$ cat config.mk
export PLATFORM = asap7
export DESIGN_NAME = debug_frame_tx_flat
export DESIGN_NICKNAME = d
export VERILOG_FILES = /design/src/rtl/debug_frame_pkg.sv /design/src/rtl/debug_frame_tx_if.sv /design/src/rtl/uart_tx_byte.sv /design/src/rtl/debug_frame_tx.sv /design/src/flat_wrapper.sv
export SDC_FILE = /design/constraint.sdc
export NUM_CORES = 1
export LEC_CHECK = 0
export BUFFER_PORTS_ARGS = -buffer_cell BUFx4_ASAP7_75t_R
export CORE_MARGIN = 2
export CORE_UTILIZATION = 45
export CORNER = BC
export CTS_CLUSTER_DIAMETER = 30
export CTS_CLUSTER_SIZE = 24
export DETAILED_ROUTE_END_ITERATION = 8
export MAX_ROUTING_LAYER = M5
export PLACE_DENSITY = 0.66
export SLEW_MARGIN = 20
export SYNTH_ARGS = -nofsm -noshare
export SYNTH_HDL_FRONTEND = slang
export SYNTH_HIERARCHICAL = 1
export SYNTH_MINIMUM_KEEP_SIZE = 0
export SYNTH_SLANG_ARGS = --single-unit
$ cat constraint.sdc
# times in ps, capacitances in fF
create_clock -name clk -period 368 [get_ports clk]
set_input_delay 55.2 -clock clk [delete_from_list [all_inputs] [get_ports clk]]
set_output_delay 55.2 -clock clk [all_outputs]
set_load 2 [all_outputs]
$ cat src/rtl/debug_frame_pkg.sv
// Shared types and constants for the debug UART frame transmitter.
package debug_frame_pkg;

    typedef enum logic [1:0] {
        IDLE,
        SEND,
        CHECKSUM
    } frameState_t;

    typedef enum logic [1:0] {
        START,
        DATA,
        STOP
    } bitState_t;

    localparam logic [7:0] HEADER_BYTE = 8'hA5;

endpackage

$ cat src/rtl/debug_frame_tx_if.sv
// Request/snapshot and status bundle between the datapath top level and the frame transmitter.
interface debug_frame_tx_if #(
    parameter int unsigned WORD_WIDTH = 32,
    parameter int unsigned NUM_WORDS  = 4,
    parameter int unsigned CNT_WIDTH  = 8
);
    logic                            start;
    logic [NUM_WORDS*WORD_WIDTH-1:0] frame_data;
    logic                            uartTxPin;
    logic                            busy;
    logic                            ledIdle;
    logic                            sentFlag;
    logic [CNT_WIDTH-1:0]            sendCounter;

    modport master (
        output start, frame_data,
        input  uartTxPin, busy, ledIdle, sentFlag, sendCounter
    );

    modport slave (
        input  start, frame_data,
        output uartTxPin, busy, ledIdle, sentFlag, sendCounter
    );
endinterface

$ cat src/rtl/uart_tx_byte.sv
// 8N1 byte serialiser; done is high during the last stop-bit cycle so the next
// byte can be loaded on the edge that ends it, giving back-to-back bytes.
module uart_tx_byte
    import debug_frame_pkg::*;
#(
    parameter int unsigned CLKS_PER_BIT = 109
) (
    input  logic       clk,
    input  logic       reset,
    input  logic       load,
    input  logic [7:0] data,
    output logic       tx,
    output logic       done,
    output logic       ready
);
    localparam int unsigned BAUD_W = $clog2(CLKS_PER_BIT);
    localparam logic [BAUD_W-1:0] BAUD_LAST = BAUD_W'(CLKS_PER_BIT - 1);
    localparam logic [BAUD_W-1:0] BAUD_WARN = BAUD_W'(CLKS_PER_BIT - 2);

    if (CLKS_PER_BIT < 2) begin : gBadBaud
        $error("uart_tx_byte: CLKS_PER_BIT must be at least 2");
    end

    bitState_t         bitState;
    logic [BAUD_W-1:0] baudCnt;
    logic [2:0]        bitIdx;
    logic [7:0]        shiftReg;

    always_ff @(posedge clk or posedge reset) begin
        if (reset) begin
            tx       <= 1'b1;
            done     <= 1'b0;
            ready    <= 1'b1;
            bitState <= START;
            baudCnt  <= '0;
            bitIdx   <= '0;
            shiftReg <= '0;
        end else begin
            done <= 1'b0;
            if (load) begin
                tx       <= 1'b0;
                shiftReg <= data;
                bitState <= START;
                baudCnt  <= '0;
                bitIdx   <= '0;
                ready    <= 1'b0;
            end else if (!ready) begin
                baudCnt <= (baudCnt == BAUD_LAST) ? '0 : baudCnt + 1'b1;
                case (bitState)
                    START: begin
                        if (baudCnt == BAUD_LAST) begin
                            bitState <= DATA;
                            tx       <= shiftReg[0];
                            shiftReg <= shiftReg >> 1;
                        end
                    end
                    DATA: begin
                        if (baudCnt == BAUD_LAST) begin
                            if (bitIdx == 3'd7) begin
                                bitState <= STOP;
                                tx       <= 1'b1;
                            end else begin
                                bitIdx   <= bitIdx + 1'b1;
                                tx       <= shiftReg[0];
                                shiftReg <= shiftReg >> 1;
                            end
                        end
                    end
                    STOP: begin
                        // Raise done one cycle early so it coincides with the final stop-bit cycle.
                        if (baudCnt == BAUD_WARN) begin
                            done <= 1'b1;
                        end
                        if (baudCnt == BAUD_LAST) begin
                            ready <= 1'b1;
                        end
                    end
                    default: bitState <= START;
                endcase
            end
        end
    end

endmodule

$ cat src/rtl/debug_frame_tx.sv
// Debug frame transmitter: snapshots frame_data on start and sends
// header, payload (LSB first per word) and XOR checksum as one 8N1 stream.
module debug_frame_tx
    import debug_frame_pkg::*;
#(
    parameter int unsigned WORD_WIDTH   = 32,
    parameter int unsigned NUM_WORDS    = 4,
    parameter int unsigned CLKS_PER_BIT = 109,
    parameter int unsigned CNT_WIDTH    = 8
) (
    input  logic             clk,
    input  logic             reset,
    debug_frame_tx_if.slave  bus
);
    localparam int unsigned FRAME_BITS    = NUM_WORDS * WORD_WIDTH;
    localparam int unsigned PAYLOAD_BYTES = FRAME_BITS / 8;
    localparam int unsigned FRAME_BYTES   = PAYLOAD_BYTES + 2;
    localparam logic [CNT_WIDTH-1:0] LAST_PAYLOAD_CNT = CNT_WIDTH'(PAYLOAD_BYTES);

    if (WORD_WIDTH % 8 != 0) begin : gBadWordWidth
        $error("debug_frame_tx: WORD_WIDTH must be a multiple of 8");
    end
    if (FRAME_BYTES > (1 << CNT_WIDTH) - 1) begin : gBadCntWidth
        $error("debug_frame_tx: CNT_WIDTH too small for frame length");
    end

    frameState_t            state;
    logic [FRAME_BITS-1:0]  shadow;
    logic [7:0]             checksum;
    logic [CNT_WIDTH-1:0]   byteCount;
    logic                   busyReg;
    logic                   sentReg;
    logic [7:0]             payloadByte;
    logic [7:0]             uartData;
    logic                   uartLoad;
    logic                   uartDone;
    logic                   uartReady;
    logic                   txLine;

    // Byte select: byteCount bytes are complete, so the next payload byte is payload[byteCount].
    always_comb begin
        uartLoad    = 1'b0;
        uartData    = HEADER_BYTE;
        payloadByte = 8'(shadow >> {byteCount, 3'b000});
        case (state)
            IDLE: begin
                if (bus.start && uartReady) begin
                    uartLoad = 1'b1;
                end
            end
            SEND: begin
                if (uartDone) begin
                    uartLoad = 1'b1;
                    uartData = (byteCount == LAST_PAYLOAD_CNT) ? checksum : payloadByte;
                end
            end
            default: ;
        endcase
    end

    always_ff @(posedge clk or posedge reset) begin
        if (reset) begin
            state     <= IDLE;
            shadow    <= '0;
            checksum  <= '0;
            byteCount <= '0;
            busyReg   <= 1'b0;
            sentReg   <= 1'b0;
        end else begin
            sentReg <= 1'b0;
            case (state)
                IDLE: begin
                    if (bus.start && uartReady) begin
                        state     <= SEND;
                        busyReg   <= 1'b1;
                        shadow    <= bus.frame_data;
                        byteCount <= '0;
                        checksum  <= '0;
                    end
                end
                SEND: begin
                    if (uartDone) begin
                        byteCount <= byteCount + 1'b1;
                        if (byteCount == LAST_PAYLOAD_CNT) begin
                            state <= CHECKSUM;
                        end else begin
                            checksum <= checksum ^ payloadByte;
                        end
                    end
                end
                CHECKSUM: begin
                    if (uartDone) begin
                        byteCount <= byteCount + 1'b1;
                        state     <= IDLE;
                        busyReg   <= 1'b0;
                        sentReg   <= 1'b1;
                    end
                end
                default: state <= IDLE;
            endcase
        end
    end

    uart_tx_byte #(
        .CLKS_PER_BIT(CLKS_PER_BIT)
    ) uTxByte (
        .clk   (clk),
        .reset (reset),
        .load  (uartLoad),
        .data  (uartData),
        .tx    (txLine),
        .done  (uartDone),
        .ready (uartReady)
    );

    assign bus.uartTxPin   = txLine;
    assign bus.busy        = busyReg;
    assign bus.ledIdle     = ~busyReg;
    assign bus.sentFlag    = sentReg;
    assign bus.sendCounter = byteCount;

endmodule

$ cat src/flat_wrapper.sv
// flat-port wrapper written by rule: the top's interface ports become plain ports
module debug_frame_tx_flat import debug_frame_pkg::*;
#(
    parameter int unsigned WORD_WIDTH   = 32,
    parameter int unsigned NUM_WORDS    = 4,
    parameter int unsigned CLKS_PER_BIT = 109,
    parameter int unsigned CNT_WIDTH    = 8
)
  (clk, reset, bus_start, bus_frame_data, bus_uartTxPin, bus_busy, bus_ledIdle, bus_sentFlag, bus_sendCounter);
  debug_frame_tx_if #(.WORD_WIDTH(WORD_WIDTH), .NUM_WORDS(NUM_WORDS), .CNT_WIDTH(CNT_WIDTH)) bus_i ();
  input  logic clk;
  input  logic reset;
  input wire logic [$bits(bus_i.start)-1:0] bus_start;
  input wire logic [$bits(bus_i.frame_data)-1:0] bus_frame_data;
  output wire logic [$bits(bus_i.uartTxPin)-1:0] bus_uartTxPin;
  output wire logic [$bits(bus_i.busy)-1:0] bus_busy;
  output wire logic [$bits(bus_i.ledIdle)-1:0] bus_ledIdle;
  output wire logic [$bits(bus_i.sentFlag)-1:0] bus_sentFlag;
  output wire logic [$bits(bus_i.sendCounter)-1:0] bus_sendCounter;
  assign bus_i.start = bus_start;
  assign bus_i.frame_data = bus_frame_data;
  assign bus_uartTxPin = bus_i.uartTxPin;
  assign bus_busy = bus_i.busy;
  assign bus_ledIdle = bus_i.ledIdle;
  assign bus_sentFlag = bus_i.sentFlag;
  assign bus_sendCounter = bus_i.sendCounter;
  debug_frame_tx #(.WORD_WIDTH(WORD_WIDTH), .NUM_WORDS(NUM_WORDS), .CLKS_PER_BIT(CLKS_PER_BIT), .CNT_WIDTH(CNT_WIDTH)) u_core (.clk(clk), .reset(reset), .bus(bus_i));
endmodule
$ cat asap7_excerpts/config.mk
# From asap7/config.mk (excerpt)
# A value set with ?= is a default, which the design's own settings replace.
export DONT_USE_CELLS          = *x1p*_ASAP7* *xp*_ASAP7*
export DONT_USE_CELLS          += SDF* ICG*
export IO_PLACER_H             ?= M4
export IO_PLACER_V             ?= M5
export PLACE_DENSITY ?= 0.60
export MIN_ROUTING_LAYER       ?= M2
export MIN_CLK_ROUTING_LAYER   ?= M4
export MAX_ROUTING_LAYER       ?= M7
$ cat asap7_excerpts/tech.lef
# From asap7/lef/asap7_tech_1x_201209.lef (excerpt)
LAYER M2
  TYPE ROUTING ;
  DIRECTION HORIZONTAL ;
  WIDTH 0.018 ;
  PITCH 0.045 0.036 ;
END M2
LAYER M3
  TYPE ROUTING ;
  DIRECTION VERTICAL ;
  PITCH 0.036 ;
  WIDTH 0.018 ;
END M3
LAYER M4
  TYPE ROUTING ;
  DIRECTION HORIZONTAL ;
  PITCH 0.048 ;
  WIDTH 0.024 ;
END M4
LAYER M5
  TYPE ROUTING ;
  DIRECTION VERTICAL ;
  PITCH 0.048 ;
  WIDTH 0.024 ;
END M5
LAYER M6
  TYPE ROUTING ;
  DIRECTION HORIZONTAL ;
  PITCH 0.064 ;
  WIDTH 0.032 ;
END M6
LAYER M7
  TYPE ROUTING ;
  DIRECTION VERTICAL ;
  PITCH 0.064 ;
  WIDTH 0.032 ;
  TYPE ROUTING ;
  DIRECTION VERTICAL ;
END M7
# From asap7/lef/asap7sc7p5t_28_R_1x_220121a.lef (excerpt)
SITE asap7sc7p5t
  CLASS CORE ;
  SIZE 0.054 BY 0.270 ;
END asap7sc7p5t
$ cat asap7_excerpts/setRC.tcl
# From asap7/setRC.tcl (excerpt)
# kohm/um and fF/um, for estimates until the routed wires are extracted.
set_layer_rc -layer M2 -resistance 4.62311E-02 -capacitance 1.84542E-01
set_layer_rc -layer M3 -resistance 3.63251E-02 -capacitance 1.53955E-01
set_layer_rc -layer M4 -resistance 2.03083E-02 -capacitance 1.89434E-01
set_layer_rc -layer M5 -resistance 1.93005E-02 -capacitance 1.71593E-01
set_layer_rc -layer M6 -resistance 1.18619E-02 -capacitance 1.76146E-01
set_layer_rc -layer M7 -resistance 1.25311E-02 -capacitance 1.47030E-01
set_wire_rc -signal -resistance 3.23151E-02 -capacitance 1.73323E-01
set_wire_rc -clock -resistance 5.13971E-02 -capacitance 1.44549E-01
$ cat asap7_excerpts/cells.lib
/* An excerpt, not the whole library; the values are those that the flow read. Cells: for some kinds
   of gate, the type with the most total area after synthesis of the first run. Some cells of the
   worst setup path after layout of the first run are included. Some of that path's arcs have their
   delay table, with only the index points near the path's slews and loads. Where several tables fit
   an arc's edges, the slowest sets its delay; tables that set no delay on this path are left out.
   All files have the units and conditions of the first. Everything else is left out. */
/* asap7/lib/NLDM/asap7sc7p5t_AO_RVT_FF_nldm_211120.lib.gz */
library (asap7sc7p5t_AO_RVT_FF_nldm_211120) {
  delay_model : table_lookup;
  capacitive_load_unit (1,ff);
  leakage_power_unit : "1pW";
  time_unit : "1ps";
  voltage_unit : "1V";
  nom_temperature : 0;
  nom_voltage : 0.77;
  operating_conditions (PVT_0P77V_0C) {
    process : 1;
    temperature : 0;
    voltage : 0.77;
  }
  lu_table_template (delay_template_7x7_x1) {
    variable_1 : input_net_transition;
    variable_2 : total_output_net_capacitance;
  }
  cell (AO21x1_ASAP7_75t_R) {
    area : 0.08748;
    leakage_power () {
      value : 82.0151;
    }
    pin (Y) {
      direction : output;
      function : "(A1 * A2) + (B)";
    }
    pin (A1) {
      direction : input;
      capacitance : 0.620008;
      rise_capacitance : 0.620008;
      fall_capacitance : 0.611597;
    }
    pin (A2) {
      direction : input;
      capacitance : 0.634173;
      rise_capacitance : 0.634173;
      fall_capacitance : 0.634001;
    }
    pin (B) {
      direction : input;
      capacitance : 0.634463;
      rise_capacitance : 0.626818;
      fall_capacitance : 0.634463;
    }
  }
  cell (AO31x2_ASAP7_75t_R) {
    area : 0.23328;
    pin (Y) {
      direction : output;
      function : "(A1 * A2 * A3) + (B)";
      timing () {
        related_pin : "B";
        timing_sense : positive_unate;
        timing_type : combinational;
        when : "(A1 * A2 * !A3)";
        cell_rise (delay_template_7x7_x1) {
          index_1 ("10, 20");
          index_2 ("5.76, 11.52, 23.04");
          values ( \
            "26.1829, 34.3982, 49.8487", \
            "29.1588, 37.3677, 52.8359" \
          );
        }
      }
    }
    pin (A1) {
      direction : input;
      capacitance : 1.23661;
      rise_capacitance : 1.22024;
      fall_capacitance : 1.23661;
    }
    pin (A2) {
      direction : input;
      capacitance : 1.15767;
      rise_capacitance : 1.15767;
      fall_capacitance : 1.15603;
    }
    pin (A3) {
      direction : input;
      capacitance : 1.1476;
      rise_capacitance : 1.1476;
      fall_capacitance : 1.14603;
    }
    pin (B) {
      direction : input;
      capacitance : 0.995971;
      rise_capacitance : 0.995971;
      fall_capacitance : 0.99529;
    }
  }
}
/* asap7/lib/NLDM/asap7sc7p5t_INVBUF_RVT_FF_nldm_220122.lib.gz */
library (asap7sc7p5t_INVBUF_RVT_FF_nldm_211120) {
  lu_table_template (delay_template_7x7_x1) {
    variable_1 : input_net_transition;
    variable_2 : total_output_net_capacitance;
  }
  cell (INVx1_ASAP7_75t_R) {
    area : 0.04374;
    pin (Y) {
      direction : output;
      function : "!A";
      timing () {
        related_pin : "A";
        timing_sense : negative_unate;
        timing_type : combinational;
        cell_rise (delay_template_7x7_x1) {
          index_1 ("20, 40, 80, 160");
          index_2 ("5.76, 11.52, 23.04");
          values ( \
            "23.6779, 38.7117, 68.7532", \
            "30.6086, 45.8807, 76.0423", \
            "41.2033, 59.6935, 89.9615", \
            "55.8996, 80.5968, 117.616" \
          );
        }
      }
    }
    pin (A) {
      direction : input;
      capacitance : 0.683716;
      rise_capacitance : 0.683678;
      fall_capacitance : 0.683716;
    }
  }
}
/* asap7/lib/NLDM/asap7sc7p5t_OA_RVT_FF_nldm_211120.lib.gz */
library (asap7sc7p5t_OA_RVT_FF_nldm_211120) {
  cell (OA21x2_ASAP7_75t_R) {
    area : 0.10206;
    leakage_power () {
      value : 118.393;
    }
    pin (Y) {
      direction : output;
      function : "(A1 * B) + (A2 * B)";
    }
    pin (A1) {
      direction : input;
      capacitance : 0.618357;
      rise_capacitance : 0.61012;
      fall_capacitance : 0.618357;
    }
    pin (A2) {
      direction : input;
      capacitance : 0.64849;
      rise_capacitance : 0.64849;
      fall_capacitance : 0.648421;
    }
    pin (B) {
      direction : input;
      capacitance : 0.636321;
      rise_capacitance : 0.636321;
      fall_capacitance : 0.629252;
    }
  }
}
/* asap7/lib/NLDM/asap7sc7p5t_SIMPLE_RVT_FF_nldm_211120.lib.gz */
library (asap7sc7p5t_SIMPLE_RVT_FF_nldm_250407) {
  lu_table_template (delay_template_7x7) {
    variable_1 : input_net_transition;
    variable_2 : total_output_net_capacitance;
  }
  cell (AND4x2_ASAP7_75t_R) {
    area : 0.11664;
    pin (Y) {
      direction : output;
      function : "(A * B * C * D)";
      timing () {
        related_pin : "D";
        timing_sense : positive_unate;
        timing_type : combinational;
        cell_rise (delay_template_7x7) {
          index_1 ("40, 80");
          index_2 ("1.44, 2.88, 5.76");
          values ( \
            "29.6108, 32.9151, 38.2894", \
            "32.0571, 35.4309, 40.8816" \
          );
        }
      }
    }
    pin (A) {
      direction : input;
      capacitance : 0.656848;
      rise_capacitance : 0.655768;
      fall_capacitance : 0.656848;
    }
    pin (B) {
      direction : input;
      capacitance : 0.613642;
      rise_capacitance : 0.613642;
      fall_capacitance : 0.602716;
    }
    pin (C) {
      direction : input;
      capacitance : 0.611367;
      rise_capacitance : 0.611367;
      fall_capacitance : 0.600087;
    }
    pin (D) {
      direction : input;
      capacitance : 0.629098;
      rise_capacitance : 0.629098;
      fall_capacitance : 0.616871;
    }
  }
  cell (NAND2x1_ASAP7_75t_R) {
    area : 0.08748;
    cell_leakage_power : 73.0228;
    leakage_power () {
      value : 73.0228;
    }
    pin (Y) {
      direction : output;
      function : "(!A) + (!B)";
    }
    pin (A) {
      direction : input;
      capacitance : 1.07898;
      rise_capacitance : 1.07898;
      fall_capacitance : 1.04531;
    }
    pin (B) {
      direction : input;
      capacitance : 1.08055;
      rise_capacitance : 1.07894;
      fall_capacitance : 1.08055;
    }
  }
  cell (NOR2x1_ASAP7_75t_R) {
    area : 0.08748;
    pin (Y) {
      direction : output;
      function : "(!A * !B)";
      timing () {
        related_pin : "B";
        timing_sense : negative_unate;
        timing_type : combinational;
        cell_fall (delay_template_7x7) {
          index_1 ("40, 80, 160");
          index_2 ("2.88, 5.76");
          values ( \
            "20.0074, 28.5541", \
            "25.8586, 37.1815", \
            "33.5791, 48.4299" \
          );
        }
      }
    }
    pin (A) {
      direction : input;
      capacitance : 1.08944;
      rise_capacitance : 1.05275;
      fall_capacitance : 1.08944;
    }
    pin (B) {
      direction : input;
      capacitance : 1.10419;
      rise_capacitance : 1.10419;
      fall_capacitance : 1.10223;
    }
  }
  cell (OR5x1_ASAP7_75t_R) {
    area : 0.11664;
    pin (Y) {
      direction : output;
      function : "(A) + (B) + (C) + (D) + (E)";
      timing () {
        related_pin : "D";
        timing_sense : positive_unate;
        timing_type : combinational;
        cell_fall (delay_template_7x7) {
          index_1 ("20, 40, 80");
          index_2 ("1.44, 2.88");
          values ( \
            "36.7786, 41.9195", \
            "39.5975, 44.7668", \
            "43.5131, 48.8743" \
          );
        }
      }
    }
    pin (A) {
      direction : input;
      capacitance : 0.56734;
      rise_capacitance : 0.56734;
      fall_capacitance : 0.565436;
    }
    pin (B) {
      direction : input;
      capacitance : 0.522478;
      rise_capacitance : 0.511084;
      fall_capacitance : 0.522478;
    }
    pin (C) {
      direction : input;
      capacitance : 0.520474;
      rise_capacitance : 0.508527;
      fall_capacitance : 0.520474;
    }
    pin (D) {
      direction : input;
      capacitance : 0.52088;
      rise_capacitance : 0.508005;
      fall_capacitance : 0.52088;
    }
    pin (E) {
      direction : input;
      capacitance : 0.561649;
      rise_capacitance : 0.547954;
      fall_capacitance : 0.561649;
    }
  }
  cell (XNOR2x2_ASAP7_75t_R) {
    area : 0.16038;
    pin (Y) {
      direction : output;
      function : "(A * B) + (!A * !B)";
      timing () {
        related_pin : "B";
        timing_sense : non_unate;
        timing_type : combinational;
        cell_rise (delay_template_7x7) {
          index_1 ("10, 20");
          index_2 ("1.44, 2.88");
          values ( \
            "21.748, 24.0141", \
            "24.3823, 26.647" \
          );
        }
      }
    }
    pin (A) {
      direction : input;
      capacitance : 1.08224;
      rise_capacitance : 1.07583;
      fall_capacitance : 1.08224;
    }
    pin (B) {
      direction : input;
      capacitance : 1.01434;
      rise_capacitance : 1.01434;
      fall_capacitance : 0.918217;
    }
  }
}
/* asap7/lib/NLDM/asap7sc7p5t_SEQ_RVT_FF_nldm_220123.lib */
library (asap7sc7p5t_SEQ_RVT_FF_nldm_220123) {
  cell (DFFASRHQNx1_ASAP7_75t_R) {
    area : 0.37908;
    leakage_power () {
      value : 190.671;
    }
    pin (QN) {
      direction : output;
      function : "IQN";
    }
    pin (CLK) {
      direction : input;
      capacitance : 0.503152;
      rise_capacitance : 0.503152;
      fall_capacitance : 0.502958;
    }
    pin (D) {
      direction : input;
      capacitance : 0.623429;
      rise_capacitance : 0.623429;
      fall_capacitance : 0.620511;
    }
    pin (RESETN) {
      direction : input;
      capacitance : 0.802909;
      rise_capacitance : 0.802909;
      fall_capacitance : 0.800303;
    }
    pin (SETN) {
      direction : input;
      capacitance : 1.16446;
      rise_capacitance : 1.16211;
      fall_capacitance : 1.16446;
    }
    ff (IQN,IQNN) {
      clear : "!SETN";
      clocked_on : "CLK";
      next_state : "!D";
      preset : "!RESETN";
    }
  }
}
**Use of the excerpt's cells after synthesis of the first run**

Cells by type:

| cell | count | total area (sq um) |
|---|---|---|
| DFFASRHQNx1 | 171 | 64.823 |
| OA21x2 | 160 | 16.330 |
| NAND2x1 | 140 | 12.247 |
| AO21x1 | 56 | 4.899 |
| INVx1 | 73 | 3.193 |
| XNOR2x2 | 6 | 0.962 |
| NOR2x1 | 6 | 0.525 |
| AO31x2 | 2 | 0.467 |
| OR5x1 | 3 | 0.350 |
| AND4x2 | 2 | 0.233 |
| types not in the excerpt (30) | 312 | 32.426 |
| all cells | 931 | 136.454 |

**Slew, load and delay along the final worst setup path of the first run**

Loads are pin plus wire capacitance. Wire resistance can move a delay away from a plain table lookup.

- Path type: reg-to-reg
- Launch clock arrival: 62.0 ps

Arcs:

| cell | pins | edges | input wire delay (ps) | slew at the input (ps) | fanout | output load (fF) | arc delay (ps) |
|---|---|---|---|---|---|---|---|
| DFFASRHQNx1 | CLK->QN | rise->fall | 0.0 | 12.0 | 9 | 8.34 | 65.1 |
| INVx1 | A->Y | fall->rise | 0.8 | 55.3 | 8 | 6.90 | 37.6 |
| AND4x2 | D->Y | rise->rise | 0.8 | 52.8 | 2 | 1.86 | 31.3 |
| AO31x2 | B->Y | rise->rise | 0.1 | 14.0 | 17 | 19.20 | 44.3 |
| NOR2x1 | B->Y | rise->fall | 0.7 | 65.3 | 5 | 4.25 | 28.3 |
| OR5x1 | D->Y | fall->fall | 0.5 | 37.1 | 2 | 1.68 | 40.0 |
| XNOR2x2 | B->Y | fall->rise | 0.1 | 17.0 | 1 | 0.62 | 22.3 |
| AND2x2 | B->Y | rise->rise | 0.0 | 6.7 | 1 | 0.76 | 13.8 |

- Data arrival time: 348.0 ps
- Data required time: 415.4 ps
- Setup slack: 67.5 ps

==> run summary, run 1 <==
The run finished with clean final reports. The maximum buffer depth of the clock tree came out at 2. The via count of the first global-routing pass is 8,567. The die span in y came out at 21.4 microns. The maximum level of the CTS H-tree is 4. TritonCTS built the clock tree.

At the worst endpoint, the required time is 415 ps. The count of TritonRoute iterations in the first routing pass is 4. Of the total synthesized cell area, the portion taken by XOR and XNOR cells is 0.00833. Row generation in the floorplan step produced 63 rows.

STA classifies the critical path endpoint as a flop. The average instance in the mapped netlist occupies 0.147 sq um. The later pin in the worst-skew pair is clocked with a latency of 64 ps. The worst stage delay on the critical path is 65 ps. The slack of the worst reg-to-reg path is 67 ps. Dividing total power by cell area gives a power density of 17,400 nW/um^2. The startpoint of the worst setup timing path is u_core/uTxByte/ready. After synthesis, the largest family of logic cells by area is compound AO/OA/AOI/OAI gates. The number of distinct standard cells referenced by the synthesized netlist is 40. At the end of the flow, the number of nets in the layout was 1,344. The most frequently used flop master after synthesis is DFFASRHQNx1. The routability-driven placement congestion ratio came out at 0.608. The number of non-filler instances in the completed layout is 1,352.

The number of clock buffers added by TritonCTS is 17. For this design, the slowest cell found on the critical path is DFFASRHQNx1. Derived from the worst setup path, the maximum achievable clock frequency is 3330 MHz. Walking the worst path, the cells encountered are INVx1, AND4x2, AO31x2, NOR2x1, OR5x1, XNOR2x2, AND2x2. The DRC violation total after the first TritonRoute iteration came out at 246. Entering global routing, the biggest net connects 72 pins. The worst-path maximum fanout came out at 17. Setup violations remaining at the end of the flow were counted as 0.

The floorplan step defined a die boundary enclosing 459 sq um. In this run the worst setup path terminates at u_core/uTxByte/baudCnt[6]. In the routed design, unresolved DRC markers number 0.

The sequential element share of the synthesized area came out at 0.475. Of the total synthesized cell area, the portion taken by full adders, half adders and majority gates is 0. The number of antenna cells inserted is 0.

The peak ir drop on the vdd network is 5.29 mV. The layout overhead on the synthesized area is 20.1%. Measured against its own limit, the worst slew margin works out to 0.216.

At the pin with the least slew margin, the transition time is 251 ps. The floorplan step set the die width to 21.4 microns. The post-route antenna net violation count is 0. The post-cts repair resize count is 0.

The hold violation count in the final report came out at 0. The register bit total from synthesis is 171. The post-CTS setup buffer count came out at 0.

The number of cells on the worst reg-to-reg path is 7. The synthesized instance count is 931. Setup repair after global routing left no endpoint under its margin. The detailed router placed 9,421 vias in this run. After layout, the minimum clock period comes to 301 ps. The total wire length is 3070 microns. The reg-to-reg startpoint is u_core/uTxByte/ready. The post-detailed-placement half-perimeter wirelength is 2270 microns. The total number of clock tree sinks is 171.

The netlist area before placement came out at 136 sq um. By startpoint and endpoint, the worst setup path is classified as flop to flop. The synthesis warning total is 34. The share of the synthesized area in compound gates (AO/OA/AOI/OAI) came out at 0.251. For the final database, setup skew stands at 5.26 ps. The number of port buffers is 142. The first global-routing pass estimated 4690 microns of wire. The final-layout setup total negative slack is 0 ps. The sum of overflow across all layers after global routing is 0. In the layout the commonest cells are 171 x DFFASRHQNx1, 171 x TIEHIx1, 160 x OA21x2.

The post-route clock period utilization is 0.817. The core region area came out at 295 sq um. The leakage power is 88.1 nW. The number of primary I/O pins came out at 143.

The kind of path behind the tightest hold check is input port to flop. The register clock-pin slew on the reported worst setup and hold paths is 14 ps. The number of pins exceeding their max-slew limit in the final report came out at 0.

The detailed-route vias per instance came out at 6.97. The share of cells above drive strength 1 came out at 0.399. The total of max-cap violations is 0. For this run, the total global-route usage over all layers was measured as 0.105. The cell chosen for the clock root is BUFx4.

The worst setup path is launched from a flop. Of the total synthesized cell area, the portion taken by AND, OR, NAND and NOR gates is 0.201. The data arrival time of the worst path came out at 348 ps. The hold buffer count at CTS came out at 0. The starting density of the core is 0.463. The proportion of register bits with asynchronous set or reset after synthesis is 1.00. The routed length per placed instance is 2.27 microns. The placed cell count came out at 1,320. The worst register-to-register path ends at u_core/uTxByte/baudCnt[6].
[sequential cells by signal (all words and copies together), names as in the netlist, 2 cells and up]
name	flops
u_core/state	2
u_core/checksum	8
u_core/shadow	128
u_core/uTxByte/baudCnt	7
u_core/uTxByte/shiftReg	8
u_core/uTxByte/bitState	2
u_core/uTxByte/bitIdx	3
u_core/bus.sendCounter	8
[worst max-delay path: cells and delay by family (launching register included)]
kind | cells | cell delay [ps]
AND/OR/NAND/NOR | 4 | 113
XOR/XNOR | 1 | 22
buffers and inverters | 1 | 38
flip-flops | 1 | 65
AO/OA/AOI/OAI | 1 | 44
[routing by layer]
| metal | routed length, microns | track usage | vias to the layer above |
|---|---|---|---|
| M7 | 0 | - | - |
| M5 | 202 | 0.0382 | 0 |
| M6 | 0 | - | 0 |
| M2 | 1190 | 0.186 | 5257 |
| M3 | 1410 | 0.149 | 509 |
| M1 | - | - | 3536 |
| M4 | 266 | 0.0270 | 119 |
[final cells by class]
type | instances | area [sq um]
sequential | 171 | 64.8
clock buffer | 24 | 4.67
multi-input combinational | 620 | 62.8
tie | 171 | 7.48
inverter | 75 | 3.34
tap | 126 | 3.67
fill | 1592 | 131
timing repair buffer | 157 | 16.4
clock inverter | 8 | 0.656
[how the worst min path moves through the flow]
stage                               start                          to  cells past startpoint
2_1_floorplan  u_core/uTxByte/shiftReg[7]  u_core/uTxByte/shiftReg[7]                      1
3_3_place_gp              u_core/bus.busy             u_core/bus.busy                      1
3_5_place_dp   u_core/uTxByte/shiftReg[7]  u_core/uTxByte/shiftReg[7]                      1
4_1_cts                bus_frame_data[40]           u_core/shadow[40]                      2
5_1_grt                bus_frame_data[40]           u_core/shadow[40]                      2
6_report               bus_frame_data[40]           u_core/shadow[40]                      2
[Yosys cell counts (all sizes together), types with 4 or more instances]
cell type | n | area [sq um]
OA211 | 26 | 3.03
AOI22 | 8 | 1.17
AO21 | 57 | 5.00
OA21 | 160 | 16.3
AOI221 | 8 | 1.63
OAI21 | 13 | 1.52
AOI21 | 15 | 1.75
BUF | 63 | 5.45
AO221 | 4 | 0.583
AND4 | 6 | 0.642
NAND2 | 140 | 12.2
AND3 | 28 | 2.70
AND2 | 52 | 4.72
OR3 | 20 | 1.76
OR2 | 40 | 3.50
AO32 | 4 | 0.467
AOI211 | 10 | 1.75
DFFASRHQN | 171 | 64.8
XNOR2 | 7 | 1.14
INV | 75 | 3.31
NOR2 | 6 | 0.525
[power by group]
group	leakage [nW]	switching, W	internal [W]
Sequential	20.3	0.000176	0.000961
Clock	4.87	0.000272	0.000363
Combinational	62.9	0.000459	0.000624
[cells by family after synthesis]
group	Yosys count
xor+xnor	7
compound gates	311
other cells	2
flops	171
buf+inv	138
simple gates	302
[through the flow]
step            util  power (W)  setup WS (ps)  area, sq um  hold slack (ps)
2_1_floorplan      -    0.00210           35.8          144             37.1
3_3_place_gp   0.538    0.00222           76.7          159             40.5
3_5_place_dp   0.538    0.00223           71.3          159             39.9
4_1_cts        0.556    0.00286           69.2          164             5.71
5_1_grt        0.556    0.00295           58.6          164             4.62
6_report       0.556    0.00286           67.5          164             8.72
No activity file was read; power rests on OpenSTA's default activity.
==> run 2: changes to the inputs <==
==> constraint.sdc (replaced) <==
# times in ps, capacitances in fF
create_clock -name clk -period 315 [get_ports clk]
set_input_delay 47.25 -clock clk [delete_from_list [all_inputs] [get_ports clk]]
set_output_delay 47.25 -clock clk [all_outputs]
set_load 2 [all_outputs]
==> run 2 against run 1 <==
  * Non-clock buffer count up 139
  * Global-route usage up 0.47 points
  * Die area unchanged
  * Flip-flop and latch count unchanged
  * Cell area up 6.8%
  * Highest routed layer unchanged
  * Combinational power up 22%
  * Count of clock-buffer cells in the layout down 7
  * Via count up 7.2%
  * Hold slack worse by 7.4 ps
  * Total power up 18%
  * Sequential share of layout area down 2.5 points
  * Utilization up 3.8 points
  * Critical endpoint is now u_core/uTxByte/shiftReg[4]
==> run summary, run 2 (synthesis results as in run 1) <==
The worst-margin pin slew came out at 207 ps (-44.1 ps). The cell at the slowest stage of the critical path is DFFASRHQNx1. The time the final worst path needs with I/O delays and setup is 263 ps (-37.7 ps).

The final setup skew came out at 5.62 ps (+0.358 ps). The die span in y came out at 21.4 microns (unchanged). The net total in the final layout came to 1,483 (+10%). The area taken by multi-input logic gates is 62.8 sq um (unchanged). The count of unresolved DRC violations after routing came out at 0 (unchanged). The worst stage delay on the critical path came out at 68 ps (+3 ps).

STA classifies the critical path startpoint as a flop. The count of fill cells added during filler insertion is 1,597 (+0.31%). The DRC violation total after the first TritonRoute iteration came out at 355 (+44%). The final cell utilization of the core came out at 0.594 (+0.0378).

The global router's overall resource usage is 0.110 (+0.00465). The cell row count came to 63 (unchanged). The count of TritonRoute iterations in the first routing pass was 4 (unchanged). The total of max-cap violations is 0 (unchanged). The worst-path maximum fanout came to 36 (+19). The peak ir drop on the vdd network came out at 7.58 mV (+43%). The number of pins exceeding their max-slew limit in the final report came out at 0 (unchanged). The final-layout setup total negative slack was 0 ps (unchanged).

The combined buffer and inverter count along the critical path is 1 (unchanged). The routability-driven placement congestion ratio came to 0.615 (+1.1%). The number of port buffers is 142 (unchanged).

The post-route antenna net violation count was 0 (unchanged). The register with the most flip-flops in the final layout is u_core/shadow. The total wire length is 3190 microns (+4.0%). The power density over cell area is 19,200 nW/um^2 (+10%). The sum of overflow across all layers after global routing came to 0 (unchanged). The cell chosen for the clock root is BUFx4. In this design, the largest share of critical-path delay is due to compound AO/OA/AOI/OAI gates. The flip-flop count of the largest register after layout is 128 (unchanged). The maximum buffer depth of the clock tree came out at 2 (unchanged). The total number of cells along the worst setup path is 10 (+3). In this run the worst hold path is classified as input port to asynchronous set/reset pin. Setup repair after global routing left no endpoint under its margin. The relative max-transition margin is 0.354 (+0.138).

The register cell area after layout came out at 64.8 sq um (unchanged). The detailed-route vias per instance was 6.77 (-2.8%). The detailed-route via count came to 10,098 (+7.2%). TritonCTS built the clock tree.

The clock latency reported for the late side of the worst-skew pair is 67 ps (+2 ps). The number of cells on the worst reg-to-reg path is 10 (+3). The routed length per placed instance came out at 2.14 microns (-5.7%). The via count of the first global-routing pass is 9,419 (+9.9%). The horizontal die dimension came to 21.4 microns (unchanged).

The top cell types in the final layout, fill and taps aside, are 171 x DFFASRHQNx1, 171 x TIEHIx1, 160 x OA21x2. The worst hold-check slack came out at 1.37 ps (-7.35 ps). The post-CTS setup buffer count is 0 (unchanged). The core region area came out at 295 sq um (unchanged). The maximum clock frequency is 3800 MHz (+14%). The total number of clock tree sinks came out at 171 (unchanged).

The total CTS buffers is 17 (unchanged). The number of antenna cells inserted is 0 (unchanged). The global-route wire length before repair is 4950 microns (+5.5%). The register clock-pin slew on the reported worst setup and hold paths is 14 ps (about the same). STA classifies the critical path endpoint as a flop.

The count of endpoints failing setup in the final report is 0 (unchanged). The leakage power came out at 94.3 nW (+7.0%). The layout overhead on the synthesized area came out at 28.3%. The critical path is of the flop to flop type. The number of primary I/O pins is 143 (unchanged). Walking the worst path, the cells encountered are BUFx6f, NAND2x1, OA211x2, AO21x1, OA21x2, AO21x1, AO32x1, NAND2x1, OA21x2, AOI21x1. The post-detailed-placement half-perimeter wirelength is 2360 microns (+3.7%). The largest net degree at the start of global routing came out at 61 (-15%). The run finished with clean final reports. The post-route clock period utilization was 0.834 (+0.0178). The share of cells above drive strength 1 is 0.460 (+0.0612). The starting density of the core is 0.463 (unchanged).

The required time reported for the critical path endpoint is 371 ps (-45 ps). The floorplan die area is 459 sq um (unchanged). The hold violation count in the final report was 0 (unchanged). The maximum level of the CTS H-tree came out at 4 (unchanged).

The data arrival time of the worst path came out at 319 ps (-29 ps).
run 2: through the flow:
stage	cell area [sq um]	worst slack, ps	instances	power, W
2_1_floorplan	144	58.3	1100	0.00245
3_3_place_gp	159	64.1	1331	0.00262
3_5_place_dp	159	62.4	1331	0.00262
4_1_cts	175	50.4	1491	0.00337
5_1_grt	175	44.6	1491	0.00347
6_report	175	52.1	1491	0.00337
run 2: power by group:
part | internal (W) | switching (W) | leakage [nW]
Combinational | 0.000761 | 0.000557 | 69.4
Sequential | 0.00112 | 0.000208 | 20.3
Clock | 0.000343 | 0.000379 | 4.60
Total | 0.00222 | 0.00114 | 94.3
run 2: routing by layer:
| metal | routed length (microns) | up-vias | track usage |
|---|---|---|---|
| M2 | 1240 | 5654 | 0.194 |
| M5 | 166 | 0 | 0.0303 |
| M7 | 0 | - | - |
| M4 | 249 | 103 | 0.0255 |
| M3 | 1540 | 526 | 0.164 |
| M6 | 0 | 0 | - |
| M1 | - | 3815 | - |
run 2: path summary, 6_finish.rpt:
path	startpoint	end	slack, ps
setup reg to reg	u_core/bus.sendCounter[1]	u_core/uTxByte/shiftReg[4]	52
hold / removal	reset	u_core/shadow[56]	1
min in group clk	bus_frame_data[7]	u_core/shadow[7]	10
hold reg to reg	u_core/uTxByte/shiftReg[7]	u_core/uTxByte/shiftReg[7]	40
max in group asynchronous	reset	u_core/shadow[122]	187
setup / recovery	u_core/bus.sendCounter[1]	u_core/uTxByte/shiftReg[4]	52
run 2: area by class of cell:
cell class,count,area share
clock buffers,17,0.0192
clock inverters,15,0.0167
inverters,75,0.0191
multi-input cells,620,0.359
flip-flops and latches,171,0.370
well taps,126,0.0210
tie cells,171,0.0427
repair buffers,296,0.152
run 2: what timing repair did:
action	CTS	global route
hold buffers	128	0
hold endpoints to repair	128	0
gates resized for setup	0	0
==> run 3: changes to the inputs <==
==> constraint.sdc (replaced) <==
# times in ps, capacitances in fF
create_clock -name clk -period 257 [get_ports clk]
set_input_delay 38.55 -clock clk [delete_from_list [all_inputs] [get_ports clk]]
set_output_delay 38.55 -clock clk [all_outputs]
set_load 2 [all_outputs]
==> run 3 against run 2 <==
  * Critical path type unchanged
  * Count of clock-buffer cells in the layout is 5 higher
  * Register-to-register slack lost 50 ps
  * Total power rose by 23%
  * Critical path depth did not move
==> run summary, run 3 (synthesis results as in run 1) <==
The cell repeated most along the worst path is NAND2x1. The peak ir drop on the vdd network is 7.82 mV (+3.1%). The worst-case setup slack after placement came out at 18.0 ps (-44.5 ps). The global-route wire length before repair is 5040 microns (+1.8%). The critical hold path startpoint is bus_frame_data[21].

The capture endpoint of the worst hold path is u_core/shadow[21]. The horizontal die dimension is 21.4 microns (unchanged). The total number of cells along the worst setup path came out at 10 (unchanged).

The total number of clock tree sinks is 171 (unchanged). The hold violation count in the final report is 0 (unchanged). The total CTS buffers is 17 (unchanged). Traced cell by cell, the critical path runs through BUFx6f, NAND2x1, OA211x2, OR3x1, AND3x1, AO21x1, AO221x1, NAND2x1, OA21x2, AOI21x1.

The cell area after layout came to 176 sq um (+0.38%). The number of primary I/O pins was 143 (unchanged). The via count of the first global-routing pass came out at 9,375 (-0.47%). The starting density of the core came to 0.463 (unchanged). The slack of the worst reg-to-reg path is 2 ps (-50 ps). The kind of end point of the critical path is a flop. The combined buffer and inverter count along the critical path is 1 (unchanged). The post-route antenna net violation count was 0 (unchanged). The slowest stage of the critical path belongs to the cell DFFASRHQNx1.

The clock latency reported for the late side of the worst-skew pair is 65 ps (about the same). The count of TritonRoute iterations in the first routing pass is 4 (unchanged). The maximum clock frequency came out at 3930 MHz (+3.3%). TritonCTS built the clock tree. The cell row count is 63 (unchanged). The worst-margin pin slew came out at 112 ps (-94.5 ps). The largest net degree at the start of global routing is 53 (-13%). The global router's overall resource usage came to 0.113 (+0.00280). The required time reported for the critical path endpoint is 305 ps (-66 ps). The endpoint identified for the worst register-to-register timing path is u_core/uTxByte/shiftReg[2].

The register clock-pin slew on the reported worst setup and hold paths came out at 14 ps (about the same). The routability-driven placement congestion ratio was 0.621 (+0.98%). The core region area came to 295 sq um (unchanged). The count of unresolved DRC violations after routing came out at 0 (unchanged).

The flip-flop count of the largest register after layout came out at 128 (unchanged). The area after detailed placement was 160 sq um (+0.33%). The worst stage delay on the critical path came to 46 ps (-22 ps). The worst hold-check slack is 3.52 ps (+2.15 ps). Setup repair after global routing left no endpoint under its margin. Compared with the post-synthesis result, the final layout area differs by 28.8%. The routed length per placed instance is 2.15 microns (+0.60%). The post-detailed-placement half-perimeter wirelength is 2430 microns (+3.2%).

The number of pins exceeding their max-slew limit in the final report is 0 (unchanged). The count of endpoints failing setup in the final report was 0 (unchanged). The power density over cell area came out at 23,500 nW/um^2 (+22%).

Clock tree synthesis selected as its root buffer the cell BUFx4. The top cell types in the final layout, fill and taps aside, are 171 x DFFASRHQNx1, 171 x TIEHIx1, 160 x OA21x2. The post-route clock period utilization came out at 0.990 (+0.156). The total of max-cap violations came out at 0 (unchanged). The time the final worst path needs with I/O delays and setup was 255 ps (-8.35 ps). The category of cells accounting for the largest share of critical-path delay is compound AO/OA/AOI/OAI gates. The share of cells above drive strength 1 is 0.471 (+0.0104). The leakage power came out at 95.4 nW (+1.3%). The DRC violation total after the first TritonRoute iteration is 311 (-12%).

The min-delay analysis places its worst path in the category input port to flop. The detailed-route via count is 10,184 (+0.85%). The worst register-to-register path begins at u_core/bus.sendCounter[1]. The final cell utilization of the core is 0.596 (+0.00228). The final-layout setup total negative slack came out at 0 ps (unchanged).

The net total in the final layout came to 1,509 (+1.8%). The relative max-transition margin came out at 0.649 (+0.295). The floorplan die area is 459 sq um (unchanged). The maximum buffer depth of the clock tree was 2 (unchanged). The maximum level of the CTS H-tree is 4 (unchanged).

The run finished with clean final reports. The worst-path maximum fanout was 52 (+44%). The minimum setup slack in the final design was 2.48 ps (-49.7 ps). The sum of overflow across all layers after global routing is 0 (unchanged).

The count of fill cells added during filler insertion is 1,535 (-3.9%). The detailed-route vias per instance is 6.72 (-0.81%). Ranked by flip-flop count, first place goes to u_core/shadow.

The worst hold path was traced through 3 stages. The number of antenna cells inserted is 0 (unchanged). The number of cells on the worst reg-to-reg path came out at 10 (unchanged). The number of port buffers came to 142 (unchanged). The worst setup path is launched from a flop. The total wire length came out at 3260 microns (+2.3%).

The final setup skew is 5.21 ps (-0.408 ps). The data arrival time of the worst path is 302 ps (-17 ps). The die span in y is 21.4 microns (unchanged). The critical path class is flop to flop.
[run 3: cell count changes in the layout (fill, tap and decap cells not counted), sizes merged]
| cell | change |
|---|---|
| BUF | +31 |
| CKINVDC | -6 |
[run 3: worst max-delay path by stage]
stage                                    from                         end  slack [ps]
floorplan                u_core/uTxByte/ready   u_core/uTxByte/baudCnt[6]         0.3
global route        u_core/bus.sendCounter[1]  u_core/uTxByte/shiftReg[2]         0.2
detailed placement  u_core/bus.sendCounter[0]  u_core/uTxByte/shiftReg[0]          18
global placement    u_core/bus.sendCounter[0]  u_core/uTxByte/shiftReg[0]          21
finish              u_core/bus.sendCounter[1]  u_core/uTxByte/shiftReg[2]           2
CTS                 u_core/bus.sendCounter[0]  u_core/uTxByte/shiftReg[6]          11
[run 3: final cells by class]
| type | count | area, sq um | area share |
|---|---|---|---|
| flip-flops and latches | 171 | 64.8 | 0.369 |
| multi-input cells | 620 | 62.9 | 0.358 |
| repair buffers | 322 | 28.6 | 0.163 |
| tie cells | 171 | 7.48 | 0.0426 |
| clock buffers | 22 | 4.16 | 0.0236 |
| well taps | 126 | 3.67 | 0.0209 |
| inverters | 75 | 3.34 | 0.0190 |
| clock inverters | 9 | 0.758 | 0.00431 |
[run 3: through the flow]
stage / power (W) / cells
final: 0.00413 / 1516
after global routing: 0.00427 / 1516
after CTS: 0.00414 / 1497
after detailed placement: 0.00324 / 1337
after global placement: 0.00323 / 1337
after floorplan: 0.00300 / 1100
[run 3: power by group]
part	switching, W	total, W	internal, W
sequential	0.000241	0.00162	0.00137
combinational	0.000710	0.00166	0.000947
clock	0.000395	0.000862	0.000467
total	0.00135	0.00413	0.00279
[run 3: metal layers]
| metal | global-route usage | routed length, microns | up-vias |
|---|---|---|---|
| M2 | 0.199 | 1270 | 5726 |
| M1 | - | - | 3865 |
| M5 | 0.0337 | 171 | 0 |
| M3 | 0.167 | 1580 | 473 |
| M4 | 0.0252 | 250 | 120 |
| M6 | - | 0 | 0 |
| M7 | - | 0 | - |
[run 3: tightest hold or removal path, cell delays in order]
cell	delay, ps
BUFx2	10
BUFx4	17
OA21x2	16
[run 3: what timing repair did]
action | 4_1_cts | 5_1_grt
hold buffers | 129 | 19
setup endpoints to repair | 0 | 1
endpoints found under the hold margin | 148 | 19
gates resized for setup | 0 | 1
setup buffers | 0 | 0
